`config.mk`:
```
export PLATFORM = ihp-sg13g2
export DESIGN_NAME = ram_arbiter
export DESIGN_NICKNAME = d
export VERILOG_FILES = /design/src/rtl/ram_arb_pkg.sv /design/src/rtl/rr_pick2.sv /design/src/rtl/ram_arbiter.sv
export SDC_FILE = /design/constraint.sdc
export NUM_CORES = 1
export LEC_CHECK = 0
export BUFFER_PORTS_ARGS = -buffer_cell sg13g2_buf_1
export CORE_UTILIZATION = 40
export DETAILED_ROUTE_END_ITERATION = 10
export PLACE_DENSITY = 0.75
export SLEW_MARGIN = 20
export SYNTH_ARGS = -nofsm -noshare
export SYNTH_HDL_FRONTEND = slang
export SYNTH_HIERARCHICAL = 1
export SYNTH_SLANG_ARGS = --single-unit
```
`constraint.sdc`:
```
create_clock -name clk -period 1.1 [get_ports clk]
set_input_delay 0.165 -clock clk [delete_from_list [all_inputs] [get_ports clk]]
set_output_delay 0.165 -clock clk [all_outputs]
set_load 0.02 [all_outputs]
```
`src/rtl/ram_arb_pkg.sv`:
```
// Shared encodings for the two-client RAM arbiter: FSM states and RWS polarity.
package ram_arb_pkg;

    typedef enum logic [1:0] {
        ST_IDLE   = 2'd0,
        ST_SETUP  = 2'd1,
        ST_ACCESS = 2'd2,
        ST_RESP   = 2'd3
    } arb_state_e;

    localparam logic RWS_READ  = 1'b0;
    localparam logic RWS_WRITE = 1'b1;

endpackage

```
`src/rtl/rr_pick2.sv`:
```
// Combinational two-way round-robin pick: contention goes to the pointer client,
// a lone request wins regardless of the pointer.
module rr_pick2 (
    input  logic [1:0] req_i,
    input  logic       ptr_i,
    output logic       valid_o,
    output logic       gnt_o
);

    always_comb begin
        valid_o = |req_i;
        gnt_o   = (req_i == 2'b11) ? ptr_i : req_i[1];
    end

endmodule

```
`src/rtl/ram_arbiter.sv`:
```
// Round-robin arbiter and access sequencer for the 1K x 8 tristate-bus RAM.
// Optional per-client grant counters are enabled by defining RAM_ARB_GRANT_CNT_EN.
//
// state  | meaning
// IDLE   | waiting for a request; winner's addr/we/wdata/id latched on exit
// SETUP  | RAM selected, address/RWS driven, bus driven for writes
// ACCESS | outputs held; read data captured at cycle end
// RESP   | RAM deselected, ack pulsed to the winner, pointer flips
module ram_arbiter
    import ram_arb_pkg::*;
#(
    parameter int ADDR_W = 10,
    parameter int DATA_W = 8
`ifdef RAM_ARB_GRANT_CNT_EN
    ,
    parameter int CNT_W  = 16
`endif
) (
    input  logic              clk,
    input  logic              rst_n,
    input  logic [1:0]        req,
    input  logic [1:0]        we,
    input  logic [ADDR_W-1:0] addr0,
    input  logic [ADDR_W-1:0] addr1,
    input  logic [DATA_W-1:0] wdata0,
    input  logic [DATA_W-1:0] wdata1,
    output logic [1:0]        ack,
    output logic [DATA_W-1:0] rdata,
    output logic              busy,
    output logic [ADDR_W-1:0] ram_addr,
    output logic              ram_en,
    output logic              ram_rws,
    output logic              ram_cs,
    output logic [DATA_W-1:0] ram_wdata,
    output logic              ram_oe,
    input  logic [DATA_W-1:0] ram_rdata
`ifdef RAM_ARB_GRANT_CNT_EN
    ,
    output logic [CNT_W-1:0]  gcnt0,
    output logic [CNT_W-1:0]  gcnt1
`endif
);

    arb_state_e        state_q, state_d;
    logic              id_q, id_d;
    logic              we_q, we_d;
    logic              ptr_q, ptr_d;
    logic [ADDR_W-1:0] addr_q, addr_d;
    logic [DATA_W-1:0] wdata_q, wdata_d;
    logic [DATA_W-1:0] rdata_q, rdata_d;
    logic              gnt_valid;
    logic              gnt_id;

    rr_pick2 u_pick (
        .req_i   (req),
        .ptr_i   (ptr_q),
        .valid_o (gnt_valid),
        .gnt_o   (gnt_id)
    );

    always_ff @(posedge clk or negedge rst_n) begin
        if (!rst_n) begin
            state_q <= ST_IDLE;
            id_q    <= 1'b0;
            we_q    <= RWS_READ;
            ptr_q   <= 1'b0;
            addr_q  <= '0;
            wdata_q <= '0;
            rdata_q <= '0;
        end else begin
            state_q <= state_d;
            id_q    <= id_d;
            we_q    <= we_d;
            ptr_q   <= ptr_d;
            addr_q  <= addr_d;
            wdata_q <= wdata_d;
            rdata_q <= rdata_d;
        end
    end

    always_comb begin
        state_d = state_q;
        id_d    = id_q;
        we_d    = we_q;
        ptr_d   = ptr_q;
        addr_d  = addr_q;
        wdata_d = wdata_q;
        rdata_d = rdata_q;
        case (state_q)
            ST_IDLE: begin
                if (gnt_valid) begin
                    id_d    = gnt_id;
                    we_d    = we[gnt_id];
                    addr_d  = gnt_id ? addr1 : addr0;
                    wdata_d = gnt_id ? wdata1 : wdata0;
                    state_d = ST_SETUP;
                end
            end
            ST_SETUP:  state_d = ST_ACCESS;
            ST_ACCESS: begin
                rdata_d = (we_q == RWS_READ) ? ram_rdata : '0;
                state_d = ST_RESP;
            end
            ST_RESP: begin
                ptr_d   = ~id_q;
                state_d = ST_IDLE;
            end
            default: state_d = ST_IDLE;
        endcase
    end

    // Address, RWS and write data simply hold the latched copy; cs/en/oe gate the RAM.
    always_comb begin
        ack       = 2'b00;
        busy      = (state_q != ST_IDLE);
        ram_en    = 1'b0;
        ram_cs    = 1'b0;
        ram_oe    = 1'b0;
        ram_addr  = addr_q;
        ram_rws   = we_q;
        ram_wdata = wdata_q;
        rdata     = rdata_q;
        case (state_q)
            ST_SETUP, ST_ACCESS: begin
                ram_en = 1'b1;
                ram_cs = 1'b1;
                ram_oe = (we_q == RWS_WRITE);
            end
            ST_RESP:  ack = id_q ? 2'b10 : 2'b01;
            default:  ack = 2'b00;
        endcase
    end

`ifdef RAM_ARB_GRANT_CNT_EN
    logic [CNT_W-1:0] gcnt0_q, gcnt1_q;
    localparam logic [CNT_W-1:0] CNT_ONE = {{(CNT_W-1){1'b0}}, 1'b1};

    always_ff @(posedge clk or negedge rst_n) begin
        if (!rst_n) begin
            gcnt0_q <= '0;
            gcnt1_q <= '0;
        end else if (state_q == ST_RESP) begin
            if (!id_q && gcnt0_q != '1) gcnt0_q <= gcnt0_q + CNT_ONE;
            if (id_q && gcnt1_q != '1)  gcnt1_q <= gcnt1_q + CNT_ONE;
        end
    end

    assign gcnt0 = gcnt0_q;
    assign gcnt1 = gcnt1_q;
`endif

endmodule

```
`ihp-sg13g2_excerpts/config.mk`:
```
# Excerpt of ihp-sg13g2/config.mk
# The design's config.mk overrides what is set with ?=.
export DONT_USE_CELLS += \
sg13g2_lgcp_1 \
sg13g2_sighold \
sg13g2_slgcp_1 \
sg13g2_dfrbp_2
export MIN_ROUTING_LAYER    ?= Metal2
export MAX_ROUTING_LAYER    ?= Metal5
```
`ihp-sg13g2_excerpts/tech.lef`:
```
# Excerpt of ihp-sg13g2/lef/sg13g2_tech.lef
LAYER Metal1
  TYPE ROUTING ;
  DIRECTION HORIZONTAL ;
  PITCH 0.42 ;
  WIDTH 0.16 ;
END Metal1
LAYER Metal2
  TYPE ROUTING ;
  DIRECTION VERTICAL ;
  PITCH 0.48 ;
  WIDTH 0.20 ;
END Metal2
LAYER Metal3
  TYPE ROUTING ;
  DIRECTION HORIZONTAL ;
  PITCH 0.42 ;
  WIDTH 0.20 ;
END Metal3
LAYER Metal4
  TYPE ROUTING ;
  DIRECTION VERTICAL ;
  PITCH 0.48 ;
  WIDTH 0.20 ;
END Metal4
LAYER Metal5
  TYPE ROUTING ;
  DIRECTION HORIZONTAL ;
  PITCH 0.42 ;
  WIDTH 0.20 ;
END Metal5
# Excerpt of ihp-sg13g2/lef/sg13g2_stdcell.lef
SITE CoreSite
  CLASS CORE ;
  SIZE 0.48 BY 3.78 ;
END CoreSite
```
`ihp-sg13g2_excerpts/setRC.tcl`:
```
# Excerpt of ihp-sg13g2/setRC.tcl
# kohm/um and pF/um, for estimates until the routed wires are extracted.
set_layer_rc -layer Metal2 -resistance 2.53519E-03 -capacitance 1.69121E-04
set_layer_rc -layer Metal3 -resistance 1.54329E-03 -capacitance 1.82832E-04
set_layer_rc -layer Metal4 -resistance 6.31424E-04 -capacitance 1.66454E-04
set_layer_rc -layer Metal5 -resistance 6.84051E-04 -capacitance 8.57431E-05
set_wire_rc -signal -resistance 2.07259E-03 -capacitance 1.73072E-04
set_wire_rc -clock -resistance 2.48603E-03 -capacitance 1.44812E-04
```
`ihp-sg13g2_excerpts/cells.lib`:
```
/* Excerpt of the cell library that the flow read, with its values unchanged. Cells: for some kinds
   of gate, the type with the most instances after synthesis of the first run. It also covers part
   of the worst setup path after synthesis of the first run. Some of that path's arcs have their
   delay table, in full. Of an arc's conditions, only those that set its delay on the path are kept.
   Other cells, attributes and tables are omitted. */
/* ihp-sg13g2/lib/sg13g2_stdcell_typ_1p20V_25C.lib */
library (sg13g2_stdcell_typ_1p20V_25C) {
  delay_model : table_lookup;
  capacitive_load_unit (1,pf);
  leakage_power_unit : "1pW";
  time_unit : "1ns";
  voltage_unit : "1V";
  input_threshold_pct_fall : 50;
  input_threshold_pct_rise : 50;
  nom_temperature : 25;
  nom_voltage : 1.2;
  output_threshold_pct_fall : 50;
  output_threshold_pct_rise : 50;
  slew_lower_threshold_pct_fall : 20;
  slew_lower_threshold_pct_rise : 20;
  slew_upper_threshold_pct_fall : 80;
  slew_upper_threshold_pct_rise : 80;
  operating_conditions (sg13g2_stdcell_typ_1p20V_25C) {
    process : 1;
    temperature : 25;
    voltage : 1.2;
  }
  lu_table_template (TIMING_DELAY_7x7ds1) {
    variable_1 : input_net_transition;
    variable_2 : total_output_net_capacitance;
  }
  cell (sg13g2_and2_1) {
    area : 9.072;
    pin (X) {
      direction : "output";
      function : "(A*B)";
      max_capacitance : 0.3;
      timing () {
        related_pin : "B";
        timing_sense : positive_unate;
        timing_type : combinational;
        cell_rise (TIMING_DELAY_7x7ds1) {
          index_1 ("0.0186, 0.0966, 0.174, 0.3294, 0.6408, 1.263, 2.5074");
          index_2 ("0.001, 0.0234, 0.039, 0.0648, 0.108, 0.18, 0.3");
          values ( \
            "0.0708644, 0.139707, 0.183297, 0.254913, 0.374553, 0.573992, 0.906072", \
            "0.101782, 0.171414, 0.21506, 0.286705, 0.406499, 0.60576, 0.938076", \
            "0.12286, 0.19369, 0.237393, 0.309169, 0.428788, 0.628273, 0.960245", \
            "0.153264, 0.226618, 0.270243, 0.341977, 0.461873, 0.661303, 0.993491", \
            "0.194895, 0.275986, 0.319144, 0.390797, 0.510158, 0.709518, 1.04161", \
            "0.249501, 0.343695, 0.388548, 0.460117, 0.57928, 0.778562, 1.11102", \
            "0.321032, 0.436225, 0.485923, 0.559083, 0.679413, 0.879465, 1.2122" \
          );
        }
      }
    }
    pin (A) {
      direction : "input";
      capacitance : 0.00254256;
    }
    pin (B) {
      direction : "input";
      capacitance : 0.00253612;
    }
  }
  cell (sg13g2_dfrbpq_1) {
    area : 48.9888;
    cell_leakage_power : 510.516;
    pin (Q) {
      direction : "output";
      function : "IQ";
      max_capacitance : 0.3;
      timing () {
        related_pin : "CLK";
        timing_sense : non_unate;
        timing_type : rising_edge;
        cell_rise (TIMING_DELAY_7x7ds1) {
          index_1 ("0.0186, 0.0966, 0.174, 0.3294, 0.6408, 1.263, 2.5074");
          index_2 ("0.001, 0.0234, 0.039, 0.0648, 0.108, 0.18, 0.3");
          values ( \
            "0.156312, 0.221556, 0.264872, 0.336742, 0.456284, 0.655461, 0.98727", \
            "0.193883, 0.259702, 0.303134, 0.374646, 0.494267, 0.693571, 1.02603", \
            "0.219552, 0.28525, 0.328671, 0.400172, 0.519756, 0.718981, 1.05283", \
            "0.258003, 0.323679, 0.367198, 0.438686, 0.558207, 0.75734, 1.0894", \
            "0.313349, 0.378983, 0.422406, 0.494019, 0.613563, 0.812697, 1.14462", \
            "0.389671, 0.455303, 0.498808, 0.570266, 0.689911, 0.889149, 1.22102", \
            "0.492522, 0.55849, 0.601935, 0.673454, 0.793027, 0.992345, 1.32417" \
          );
        }
      }
    }
    pin (CLK) {
      direction : "input";
      capacitance : 0.00276968;
    }
    pin (D) {
      direction : "input";
      capacitance : 0.00141962;
    }
    pin (RESET_B) {
      direction : "input";
      capacitance : 0.00508666;
    }
    ff (IQ,IQN) {
      clear : "RESET_B'";
      clocked_on : "CLK";
      next_state : "D";
    }
  }
  cell (sg13g2_mux2_1) {
    area : 18.144;
    cell_leakage_power : 246.339;
    pin (X) {
      direction : "output";
      function : "(!S*A0)+(S*A1)";
      max_capacitance : 0.3;
      timing () {
        related_pin : "S";
        timing_sense : negative_unate;
        timing_type : combinational;
        when : "(A0 * !A1)";
        cell_fall (TIMING_DELAY_7x7ds1) {
          index_1 ("0.0186, 0.0966, 0.174, 0.3294, 0.6408, 1.263, 2.5074");
          index_2 ("0.001, 0.0234, 0.039, 0.0648, 0.108, 0.18, 0.3");
          values ( \
            "0.138607, 0.204684, 0.240811, 0.299048, 0.395457, 0.555442, 0.821987", \
            "0.171992, 0.237997, 0.274246, 0.332492, 0.428918, 0.58914, 0.855724", \
            "0.193266, 0.259153, 0.295551, 0.353757, 0.450214, 0.610351, 0.876965", \
            "0.223782, 0.289763, 0.326061, 0.384371, 0.480781, 0.640974, 0.90745", \
            "0.268417, 0.334422, 0.370815, 0.429111, 0.525507, 0.685743, 0.952196", \
            "0.330238, 0.396961, 0.433315, 0.491585, 0.588106, 0.748273, 1.01484", \
            "0.412935, 0.481315, 0.517845, 0.576458, 0.672935, 0.833431, 1.0999" \
          );
        }
      }
    }
    pin (A0) {
      direction : "input";
      capacitance : 0.00278055;
    }
    pin (A1) {
      direction : "input";
      capacitance : 0.00288461;
    }
    pin (S) {
      direction : "input";
      capacitance : 0.00505031;
    }
  }
  cell (sg13g2_nand2b_1) {
    area : 9.072;
    cell_leakage_power : 128.618;
    pin (Y) {
      direction : "output";
      function : "!(!A_N*B)";
      max_capacitance : 0.3;
    }
    pin (A_N) {
      direction : "input";
      capacitance : 0.00224218;
    }
    pin (B) {
      direction : "input";
      capacitance : 0.00302537;
    }
  }
}
```
### After elaboration in Yosys (flattened, before gate mapping)

Index checks and enable logic that the tools add are counted.

| cells by class | value |
|---|---|
| $lt $le $gt $ge | 1 |
| eq/ne operators | 5 |
| multiplexer cells | 12 |
| bitwise gates (word level) | 1 |
| reduce and logical (&&, ||, !) cells | 5 |

Operator list:

| cell | number |
|---|---|
| 2-to-1 mux 8 bit | 2 |
| 2-to-1 mux 10 bit | 1 |
| one-hot mux 2 bit (4 select lines) | 1 |
| equality test 2 bit (second input constant) | 3 |
| 2-to-1 mux 2 bit | 3 |
| 2-to-1 mux 1 bit | 5 |
| OR reduction 2 bit | 2 |
| equality test 2 x 1 -> 1 bit (second input constant) | 1 |
| logical NOT 2 bit | 1 |
| less-than comparator 1 x 2 -> 1 bit (second input constant) | 1 |
| inequality test 2 bit (second input constant) | 1 |
| AND reduction 2 bit | 1 |
| nonzero test 2 bit | 1 |
| inverter 1 bit | 1 |

| word-level totals | value |
|---|---|
| flip-flop bits (word level) | 31 |
| logic and storage cells | 31 |

### Depth between registers and ports, before layout

Gate-level depths: netlist of the first run.

| logic depth | value |
|---|---|
| depth in word-level cells | 4 |
| gate-level depth with buffers | 5 |

### Hierarchy

The synthesis of the first run kept the hierarchy.

Modules (own cells, without submodules):

| module | instances | cells each | area an instance (um^2) | seq. area each (um^2) |
|---|---|---|---|---|
| ram_arbiter | 1 | 113 | 2,638.1 | 1,518.7 |
| rr_pick2 | 1 | 3 | 27.2 | 0.0 |

### Least setup slack after synthesis of the first run

OpenSTA, ideal clock, no wires.

| timing | value |
|---|---|
| path kind | register -> register |
| from | register ptr_q |
| to | register addr_q[0], in the netlist ram_addr[0] |
| arrival time | 0.815 ns |
| required time | 0.978 ns |
| path slack | 0.163 ns |
| cell stages (with the launch flop) | 6 |
| path buffers | 1 |
| period minus slack after synthesis | 0.937 ns |
| cells stage by stage | dfrbpq_1 > nand2b_1 > and2_1 > buf_1 > mux2_1 > mux2_1 |

| on the way | value |
|---|---|
| word-level cells in the longest chain between the ends | 2 |

Ends and longest elaborated chain:

| element | line | source |
|---|---|---|
| start: declaration | ram_arbiter.sv:47 | `logic ptr_q, ptr_d;` |
| start signal: assignment | ram_arbiter.sv:74 | `ptr_q <= ptr_d;` |
| 2-to-1 mux 1 bit | rr_pick2.sv:12 | `gnt_o = (req_i == 2'b11) ? ptr_i : req_i[1];` |
| net gnt_id | ram_arbiter.sv:52 | `logic gnt_id;` |
| 2-to-1 mux 10 bit | ram_arbiter.sv:94 | `addr_d = gnt_id ? addr1 : addr0;` |
| end signal: assignment | ram_arbiter.sv:75 | `addr_q <= addr_d;` |
| end: declaration | ram_arbiter.sv:48 | `logic [ADDR_W-1:0] addr_q, addr_d;` |

The timed path passes the listed nets, and every way through them passes these cells.
A chain may end at the register's enable or synchronous reset.

### Worst setup path after layout of the first run

| timing | value |
|---|---|
| from | register state_q[0] |
| to | output port ram_oe |

| on the way | value |
|---|---|
| word-level cells in the longest chain between the ends | 3 |
| elaborated cells between the ends (all ways) | 4 |
| classes of those cells | eq/ne: 2; mux: 1; reduce/logical: 1 |

Ends and longest elaborated chain:

| element | line | source |
|---|---|---|
| start: declaration | ram_arbiter.sv:44 | `arb_state_e state_q, state_d;` |
| start signal: assignment | ram_arbiter.sv:71 | `state_q <= state_d;` |
| equality test 2 bit or equality test 2 x 1 -> 1 bit (tied branches) | ram_arbiter.sv:123 | `case (state_q)` |
| OR reduction 2 bit (*) | ram_arbiter.sv:123 |  |
| 2-to-1 mux 1 bit (*) | ram_arbiter.sv:123 |  |
| end: declaration | ram_arbiter.sv:35 | `output logic ram_oe,` |

Every way passes the cells marked *; elsewhere a longest branch is shown, timed or not.

### Use of the excerpt's cells after synthesis of the first run

Instances and area:

| cell type | number | area of all instances (um^2) |
|---|---|---|
| mux2_1 | 39 | 707.6 |
| dfrbpq_1 | 31 | 1,518.7 |
| nand2b_1 | 9 | 81.6 |
| and2_1 | 2 | 18.1 |
| types not in the excerpt (13) | 35 | 339.3 |
| total | 116 | 2,665.4 |

### Cell delays on the worst setup path before layout of the first run

OpenSTA, ideal clock, no wires.

| launch | value |
|---|---|
| path kind | register -> register |
| launch clock arrival | 0.0000 ns |

Arc by arc:

| cell type | arc | edges | slew at the input (ns) | fanout | output load (pF) | cell delay (ns) | arrival at the output (ns) |
|---|---|---|---|---|---|---|---|
| dfrbpq_1 | CLK -> Q | rise -> rise | 0.0000 | 2 | 0.0050 | 0.1589 | 0.1589 |
| nand2b_1 | A_N -> Y | rise -> rise | 0.0324 | 1 | 0.0026 | 0.0627 | 0.2216 |
| and2_1 | B -> X | rise -> rise | 0.0238 | 2 | 0.0046 | 0.0839 | 0.3055 |
| buf_1 | A -> X | rise -> rise | 0.0327 | 10 | 0.0510 | 0.1984 | 0.5039 |
| mux2_1 | S -> X | rise -> fall | 0.2149 | 1 | 0.0027 | 0.2064 | 0.7103 |
| mux2_1 | A0 -> X | fall -> fall | 0.0340 | 1 | 0.0014 | 0.1049 | 0.8152 |

| at the end point | value |
|---|---|
| arrival time | 0.8152 ns |
| required time | 0.9779 ns |
| path slack | 0.1627 ns |

==> impl_metrics.toml, run 1 <==
[clock_network]
cts_tree = "done"
htree_levels = 3
root_buffer = "buf_4"
clock-sinks = 31
cts_hold_buf = 0
insertion_delay_ps = 220
cts-buffers-inserted = 9
path_clk_slew_ps = 40
clockBufferDepth = 2

[place]
port_buffers = 82
routabilityCongestion = 0.574
placed_cell_area_sq_um = 3340
dp_hpwl_mm = 4.70

[power_and_ir_drop]
p_leak_nw = 201
p_per_area_nw_per_um2 = 1340
ir_drop_uv = 15300

[layout]
most-common-layout-cells = "buf_1 (94), mux2_1 (39), dfrbpq_1 (31)"
drive_gt1_share_pct = 8.60
finalNetCount = 272
layout_commonest_cell = "buf_1"
fin_area_sq_um = 3520
synthToLayoutAreaGrowth_pct = 32.0
num_antenna_cells = 0
final_core_util_pct = 54.6

[yosys]
ys_ff_latch = 31
syn_inst = 116
syn_area_per_cell_sq_um = 23.0
ys_seq_area_share_pct = 57.0
syn-num-nets = 166
ys.warnings.count = 4
synth_area_sq_um = 2670
ys_types = 17

[route]
wl_metal3_mm = 2.47
post-route-drc-count = 0
routed_wl_mm = 5.48
vias_per_cell = 4.92
firstDrtPassIters = 4
wire_per_inst_um = 24.8
dr_wl_metal4_um = 32
via_count = 1088
antenna_left = 0
drtIter0Drc = 17
drt-metal2-wl_mm = 2.98

[timing]
skew_ps = 2.90
rsz0062_at_grt = "no"
whs_ps = 118
setup_viol = 0
fin_crit_sh_pct = 92.8
finalHoldViolations = 0
drv_slew = 0
fmax_mhz = 979
slew_headroom_pct = 91.7
fin_crit_ps = 1020
drv_fanout = 0
worst_pin_slew_ps = 209

[worst_setup_path]
cp_max_fo = 6
worstPathArrival_ps = 860
worstSetupPathType = "flip-flop to output pin"
r2r_cells = 6
critPathLaunchType = "flip-flop"
critical_path_required_ps = 940
end_kind = "output pin"

[global_route]
grt.overflow.total = 0
grt_max_degree = 9
antenna_found_initial = 0
grt_pass1_vias = 1227
grt.total_usage_pct = 5.91
grt_pass1_wl_mm = 8.48

[floorplan]
rows = 21
dieArea_sq_um = 13600
io-pin-count = 83
die_x_um = 117
die_h_um = 117
n_tap_cell = 0
core_area_sq_um = 6440
start_util_pct = 41.4

[status]
status = "completed"

[min_path]
min_path_cells = 3
hold_class = "input port to flip-flop"

[run]
maxCapViolations = 0
## power by group
group	internal, W	total, W	switching (W)
Sequential	0.00227	0.00245	0.000183
Combinational	0.000839	0.00170	0.000864
Clock	0.000301	0.000545	0.000244
Total	0.00341	0.00470	0.00129
## registers in the layout, summed over array words and instances, names as in the netlist
signal / count
rdata: 8
ram_wdata: 8
ram_rws: 1
ram_addr: 10
ptr_q: 1
id_q: 1
state_q: 2
## timing repair
item	4_1_cts	5_1_grt
gates resized for setup	3	2
setup buffers	1	4
cloned	0	0
setup endpoints to repair	9	11
hold endpoints to repair	0	0
## worst paths after layout
check	end	slack (ps)	from
setup / recovery	ram_oe	80	state_q[0]$_DFFE_PN0P_
hold / removal	rdata[3]$_DFFE_PN0P_	120	ram_rdata[3]
setup reg to reg	ram_addr[6]$_DFFE_PN0P_	100	ptr_q$_DFFE_PN0P_
hold reg to reg	rdata[7]$_DFFE_PN0P_	280	rdata[7]$_DFFE_PN0P_
max in group asynchronous	rdata[3]$_DFFE_PN0P_	600	rst_n
min in group asynchronous	state_q[0]$_DFFE_PN0P_	220	rst_n
## cell usage after synthesis
| master | instances | area (sq um) |
|---|---|---|
| xor2_1 | 2 | 29.0 |
| a21oi_1 | 1 | 9.07 |
| buf_1 | 4 | 29.0 |
| and3_1 | 1 | 12.7 |
| o21ai_1 | 8 | 72.6 |
| mux2_1 | 39 | 708 |
| nand2b_2 | 1 | 14.5 |
| nor2_1 | 1 | 7.26 |
| or2_2 | 1 | 10.9 |
| dfrbpq_1 | 31 | 1520 |
| nand2b_1 | 9 | 81.6 |
| inv_1 | 2 | 10.9 |
| buf_8 | 2 | 47.2 |
| or2_1 | 2 | 18.1 |
| nand2_1 | 9 | 65.3 |
| and2_1 | 2 | 18.1 |
| a21o_1 | 1 | 12.7 |
## final cells by class
class,instances,area [sq um]
sequential,31,1520
clock inverter,1,5.44
inverter,2,10.9
clock buffer,9,131
timing repair buffer,101,791
multi-input combinational,77,1060
fill,366,2920
## logic make-up after synthesis
logic type             count (synthesis)  share of synthesized area [%]
buffers and inverters                  8                           3.27
AO/OA/AOI/OAI                         10                           3.54
multiplexers                          39                           26.5
flip-flops                            31                           57.0
XOR/XNOR                               2                           1.09
AND/OR/NAND/NOR                       26                           8.58
## per-stage QoR
stage                     setup WS, ps  setup TNS [ps]  std cells  power [W]
after floorplan                    163               0        116    0.00363
final                             78.8               0        221    0.00470
after global routing              3.68               0        221    0.00498
after detailed placement          -170           -1320        207    0.00419
after CTS                         12.2               0        217    0.00475
after global placement             107               0        206    0.00415
## critical path, cell delays in order (launching register included)
cell	delay, ps
dfrbpq_1	190
buf_2	110
xor2_1	120
and2_1	100
buf_1	120
## per-layer routing
metal	vias up	GRT usage [%]	share of wire, %
Metal4	0	0	0.58
Metal2	446	15.1	54
Metal5	-	0	0
Metal3	4	9.30	45
Metal1	638	-	-
Note: power is estimated with default switching activity, not from simulation.
==> run 2, diff against run 1 <==
--- a/config.mk
+++ b/config.mk
@@ -6,9 +6,9 @@
 export NUM_CORES = 1
 export LEC_CHECK = 0
 export BUFFER_PORTS_ARGS = -buffer_cell sg13g2_buf_1
-export CORE_UTILIZATION = 40
+export CORE_UTILIZATION = 46
 export DETAILED_ROUTE_END_ITERATION = 10
-export PLACE_DENSITY = 0.75
+export PLACE_DENSITY = 0.84
 export SLEW_MARGIN = 20
 export SYNTH_ARGS = -nofsm -noshare
 export SYNTH_HDL_FRONTEND = slang
==> run 2 against run 1 <==
Effect of this change:
- routed wire length up 0.20%
- first-iteration DRC count rose to 3.0 times the previous value
- flip-flop and latch count unchanged
- critical path type is now flip-flop to flip-flop
==> impl_metrics.toml, run 2 (same netlist as run 1, synthesis figures left out) <==
[timing]
worst_pin_slew_ps = 218
fin_crit_sh_pct = 91.5
fin_tns_setup_ps = 0
rsz0062_at_grt = "no"
fmax_mhz = 994
slew_headroom_pct = 91.3
skew_ps = 1.57
fin_crit_ps = 1010
drv_fanout = 0
drv_slew = 0
setup_viol = 0
finalHoldViolations = 0

[worst_setup_path]
critical_path_required_ps = 1200
cp_max_fo = 8
critPathLaunchType = "flip-flop"
end_kind = "flip-flop"
worstPathArrival_ps = 1110
worstSetupPathType = "flip-flop to flip-flop"

[route]
drtIter0Drc = 51
antenna_left = 0
dr_wl_metal4_um = 5
post-route-drc-count = 0
drt-metal2-wl_mm = 3.08
wire_per_inst_um = 25.3
firstDrtPassIters = 4
via_count = 1088
routed_wl_mm = 5.49
wl_metal3_mm = 2.41
vias_per_cell = 5.01

[clock_network]
cts_hold_buf = 0
cts-buffers-inserted = 9
clock-sinks = 31
path_clk_slew_ps = 40
clockBufferDepth = 2
insertion_delay_ps = 220
root_buffer = "buf_4"
cts_tree = "done"
htree_levels = 3

[layout]
num_antenna_cells = 0
largest_reg_flops = 10
most-common-layout-cells = "buf_1 (91), mux2_1 (39), dfrbpq_1 (29)"
fin_cells = 217
synthToLayoutAreaGrowth_pct = 31.4
drive_gt1_share_pct = 8.76
layout_commonest_cell = "buf_1"
final_core_util_pct = 64.3
finalNetCount = 268

[global_route]
grt.overflow.total = 0
grt.total_usage_pct = 6.42
grt_pass1_wl_mm = 8.42
grt_max_degree = 9
antenna_found_initial = 0
grt_pass1_vias = 1272

[floorplan]
start_util_pct = 48.9
core_area_sq_um = 5450
dieArea_sq_um = 12300
die_h_um = 111
n_tap_cell = 0
die_x_um = 111
rows = 19
io-pin-count = 83

[place]
routabilityCongestion = 0.583
port_buffers = 82
dp_hpwl_mm = 4.63
placed_cells = 208

[power_and_ir_drop]
p_per_area_nw_per_um2 = 1350
p_leak_nw = 144
ir_drop_uv = 4460

[run]
maxCapViolations = 0

[min_path]
hold_class = "input port to flip-flop"

[status]
status = "completed"
run 2: cell count changes in the layout (fill, tap and decap cells not counted), sizes merged:
cell  previous run  this run
buf            110       106
run 2: critical path, stage by stage (launching register included):
cell	delay, ps
dfrbpq_1	180
nand2b_1	70
and2_1	150
buf_2	180
mux2_1	190
mux2_1	120
run 2: power breakdown:
part | total [W] | internal (W) | switching [W]
sequential | 0.00247 | 0.00227 | 0.000194
clock | 0.000555 | 0.000301 | 0.000255
combinational | 0.00170 | 0.000836 | 0.000864
run 2: layer usage:
| metal | vias to the layer above | global-route usage [%] | share of wire [%] |
|---|---|---|---|
| Metal2 | 462 | 16.5 | 56 |
| Metal5 | - | 0 | 0 |
| Metal4 | 0 | 0 | 0.091 |
| Metal1 | 624 | - | - |
| Metal3 | 2 | 10.0 | 44 |
run 2: area by class of cell:
type	count	area, sq um
fillers	273	1950
multi-input cells	77	1060
inverters	2	10.9
repair buffers	97	773
clock buffers	9	131
clock inverters	1	5.44
flip-flops and latches	31	1520
run 2: per-stage QoR:
stage	hold slack (ps)	cell area [sq um]	setup slack, ps	total power [W]
3_3_place_gp	271	3370	113	0.00417
4_1_cts	113	3500	46.4	0.00478
6_report	118	3500	94.0	0.00472
5_1_grt	109	3500	26.3	0.00499
3_5_place_dp	275	3370	75.5	0.00421
2_1_floorplan	262	2670	163	0.00363
run 2: worst paths after layout:
path,endpoint,slack [ps],from,cells past startpoint
max,ram_wdata[6]$_DFFE_PN0P_,90,ptr_q$_DFFE_PN0P_,5
min,rdata[5]$_DFFE_PN0P_,120,ram_rdata[5],3
max reg2reg,ram_wdata[6]$_DFFE_PN0P_,90,ptr_q$_DFFE_PN0P_,5
min reg2reg,rdata[6]$_DFFE_PN0P_,280,rdata[6]$_DFFE_PN0P_,2
max in group asynchronous,rdata[6]$_DFFE_PN0P_,580,rst_n,2
min in group asynchronous,ram_addr[7]$_DFFE_PN0P_,230,rst_n,1
run 2: what timing repair did:
item / in CTS / in global routing
setup endpoints to repair: 1 / 3
endpoints found under the hold margin: 0 / 0
resized for setup: 0 / 2
setup buffers: 1 / 0
pin swaps: 0 / 1
==> run 3, diff against run 2 <==
--- a/config.mk
+++ b/config.mk
@@ -6,9 +6,10 @@
 export NUM_CORES = 1
 export LEC_CHECK = 0
 export BUFFER_PORTS_ARGS = -buffer_cell sg13g2_buf_1
-export CORE_UTILIZATION = 46
+export CORE_UTILIZATION = 42
 export DETAILED_ROUTE_END_ITERATION = 10
-export PLACE_DENSITY = 0.84
+export GPL_ROUTABILITY_DRIVEN = 1
+export PLACE_DENSITY = 0.81
 export SLEW_MARGIN = 20
 export SYNTH_ARGS = -nofsm -noshare
 export SYNTH_HDL_FRONTEND = slang
==> constraint.sdc (replaced) <==
create_clock -name clk -period 0.8 [get_ports clk]
set_input_delay 0.12 -clock clk [delete_from_list [all_inputs] [get_ports clk]]
set_output_delay 0.12 -clock clk [all_outputs]
set_load 0.02 [all_outputs]
==> run 3 against run 2 <==
Effect of this change:
- the run now ends with negative setup slack unresolved
- die area increased by 6.5%
- clock-buffer cell count increased by 5
- non-clock buffer count increased by 16
- critical path type is now flip-flop to output pin
- largest cell class unchanged
==> impl_metrics.toml, run 3 (same netlist as run 1, synthesis figures left out) <==
[floorplan]
n_tap_cell = 0
die_h_um = 115
rows = 20
core_area_sq_um = 5990
start_util_pct = 44.5
dieArea_sq_um = 13100
io-pin-count = 83
die_x_um = 115

[clock_network]
cts_hold_buf = 0
cts-buffers-inserted = 9
htree_levels = 3
path_clk_slew_ps = 40
root_buffer = "buf_4"
clockBufferDepth = 2
cts_tree = "done"
clock-sinks = 31
insertion_delay_ps = 220

[timing]
fmax_mhz = 1090
setup_ws_ps = -121
drv_slew = 0
drv_fanout = 0
finalHoldViolations = 0
skew_ps = 5.07
rsz0062_at_grt = "yes"
fin_crit_sh_pct = 115
slew_headroom_pct = 91.8
worst_pin_slew_ps = 206
fin_crit_ps = 921
setup_viol = 34

[route]
via_count = 1154
vias_per_cell = 4.85
dr_wl_metal4_um = 62
highest_layer = "Metal4"
wl_metal3_mm = 2.56
drt-metal2-wl_mm = 3.28
firstDrtPassIters = 4
antenna_left = 0
routed_wl_mm = 5.91
wire_per_inst_um = 24.8
drtIter0Drc = 47
post-route-drc-count = 0

[power_and_ir_drop]
p_per_area_nw_per_um2 = 1910
power.total_w = 0.00734
ir_drop_uv = 10100
p_leak_nw = 165

[global_route]
grt_pass1_wl_mm = 8.86
grt_max_degree = 9
grt.overflow.total = 0
antenna_found_initial = 0
grt.total_usage_pct = 6.58
grt_pass1_vias = 1316

[worst_setup_path]
cpMostUsedCell = "buf_8"
critPathLaunchType = "flip-flop"
cp_max_fo = 5
worstSetupPathType = "flip-flop to output pin"
worstPathArrival_ps = 800
crit_chain = "buf_8, xor2_1, and2_1, buf_8"
path_buf_inv = 2
slowest_delay_ps = 200
crit_family = "flip-flops"
critical_path_required_ps = 680
end_kind = "output pin"
critPathSlowestCell = "dfrbpq_2"

[layout]
num_antenna_cells = 0
layout_commonest_cell = "buf_1"
most-common-layout-cells = "buf_1 (95), mux2_1 (39), dfrbpq_1 (29)"
drive_gt1_share_pct = 16.0
fin_area_sq_um = 3830
synthToLayoutAreaGrowth_pct = 43.8
final_core_util_pct = 64.0
finalNetCount = 284
largest_reg_flops = 10

[place]
dp_hpwl_mm = 4.66
placed_cell_area_sq_um = 3420
pre_cts_slack_ps = -170
port_buffers = 82
routabilityCongestion = 0.584

[min_path]
hold_class = "input port to flip-flop"

[status]
status = "complete, but fails checks"
failed_checks = "negative setup slack"

[run]
maxCapViolations = 0
run 3: what timing repair did:
item	in CTS	in global routing
gates resized for setup	23	9
setup buffers	8	5
pin swaps	6	5
endpoints found under the setup margin	32	35
run 3: worst paths after layout:
kind | from | end | slack [ps] | depth (start not counted)
hold reg to reg | rdata[2]$_DFFE_PN0P_ | rdata[2]$_DFFE_PN0P_ | 280 | 2
min in group asynchronous | rst_n | ram_wdata[5]$_DFFE_PN0P_ | 170 | 1
setup / recovery | state_q[1]$_DFFE_PN0P_ | ram_oe | -120 | 4
max in group asynchronous | rst_n | rdata[5]$_DFFE_PN0P_ | 350 | 2
setup reg to reg | state_q[1]$_DFFE_PN0P_ | ram_wdata[7]$_DFFE_PN0P_ | -110 | 5
hold / removal | ram_rdata[2] | rdata[2]$_DFFE_PN0P_ | 70 | 3
run 3: per-stage QoR:
stage,instances,hold WS (ps),setup TNS (ps)
2_1_floorplan,116,217,-1480
3_3_place_gp,214,269,-2490
3_5_place_dp,214,276,-2890
4_1_cts,237,62.0,-2470
5_1_grt,238,51.1,-4470
6_report,238,68.7,-2920
run 3: where the power goes:
group,total [W],internal [W],switching [W]
Sequential,0.00338,0.00312,0.000254
Clock,0.000864,0.000484,0.000379
Combinational,0.00310,0.00176,0.00134
Total,0.00734,0.00537,0.00197
run 3: worst min-delay path: cells and delay by family:
family                 cells  cell delay (ps)
AOI/OAI and AO/OA          1               50
and+or+nand+nor            1               40
buffers and inverters      1               50
run 3: cell type report:
| cell class | instances | area [sq um] |
|---|---|---|
| fill | 295 | 2160 |
| sequential | 31 | 1520 |
| multi-input combinational | 77 | 1070 |
| timing repair buffer | 113 | 1060 |
| clock buffer | 14 | 167 |
| inverter | 2 | 10.9 |
| clock inverter | 1 | 5.44 |
run 3: metal layers:
metal,global-route usage (%),vias up
Metal1,-,664
Metal2,17.2,484
Metal3,9.97,6
Metal4,0,0
Metal5,0,-
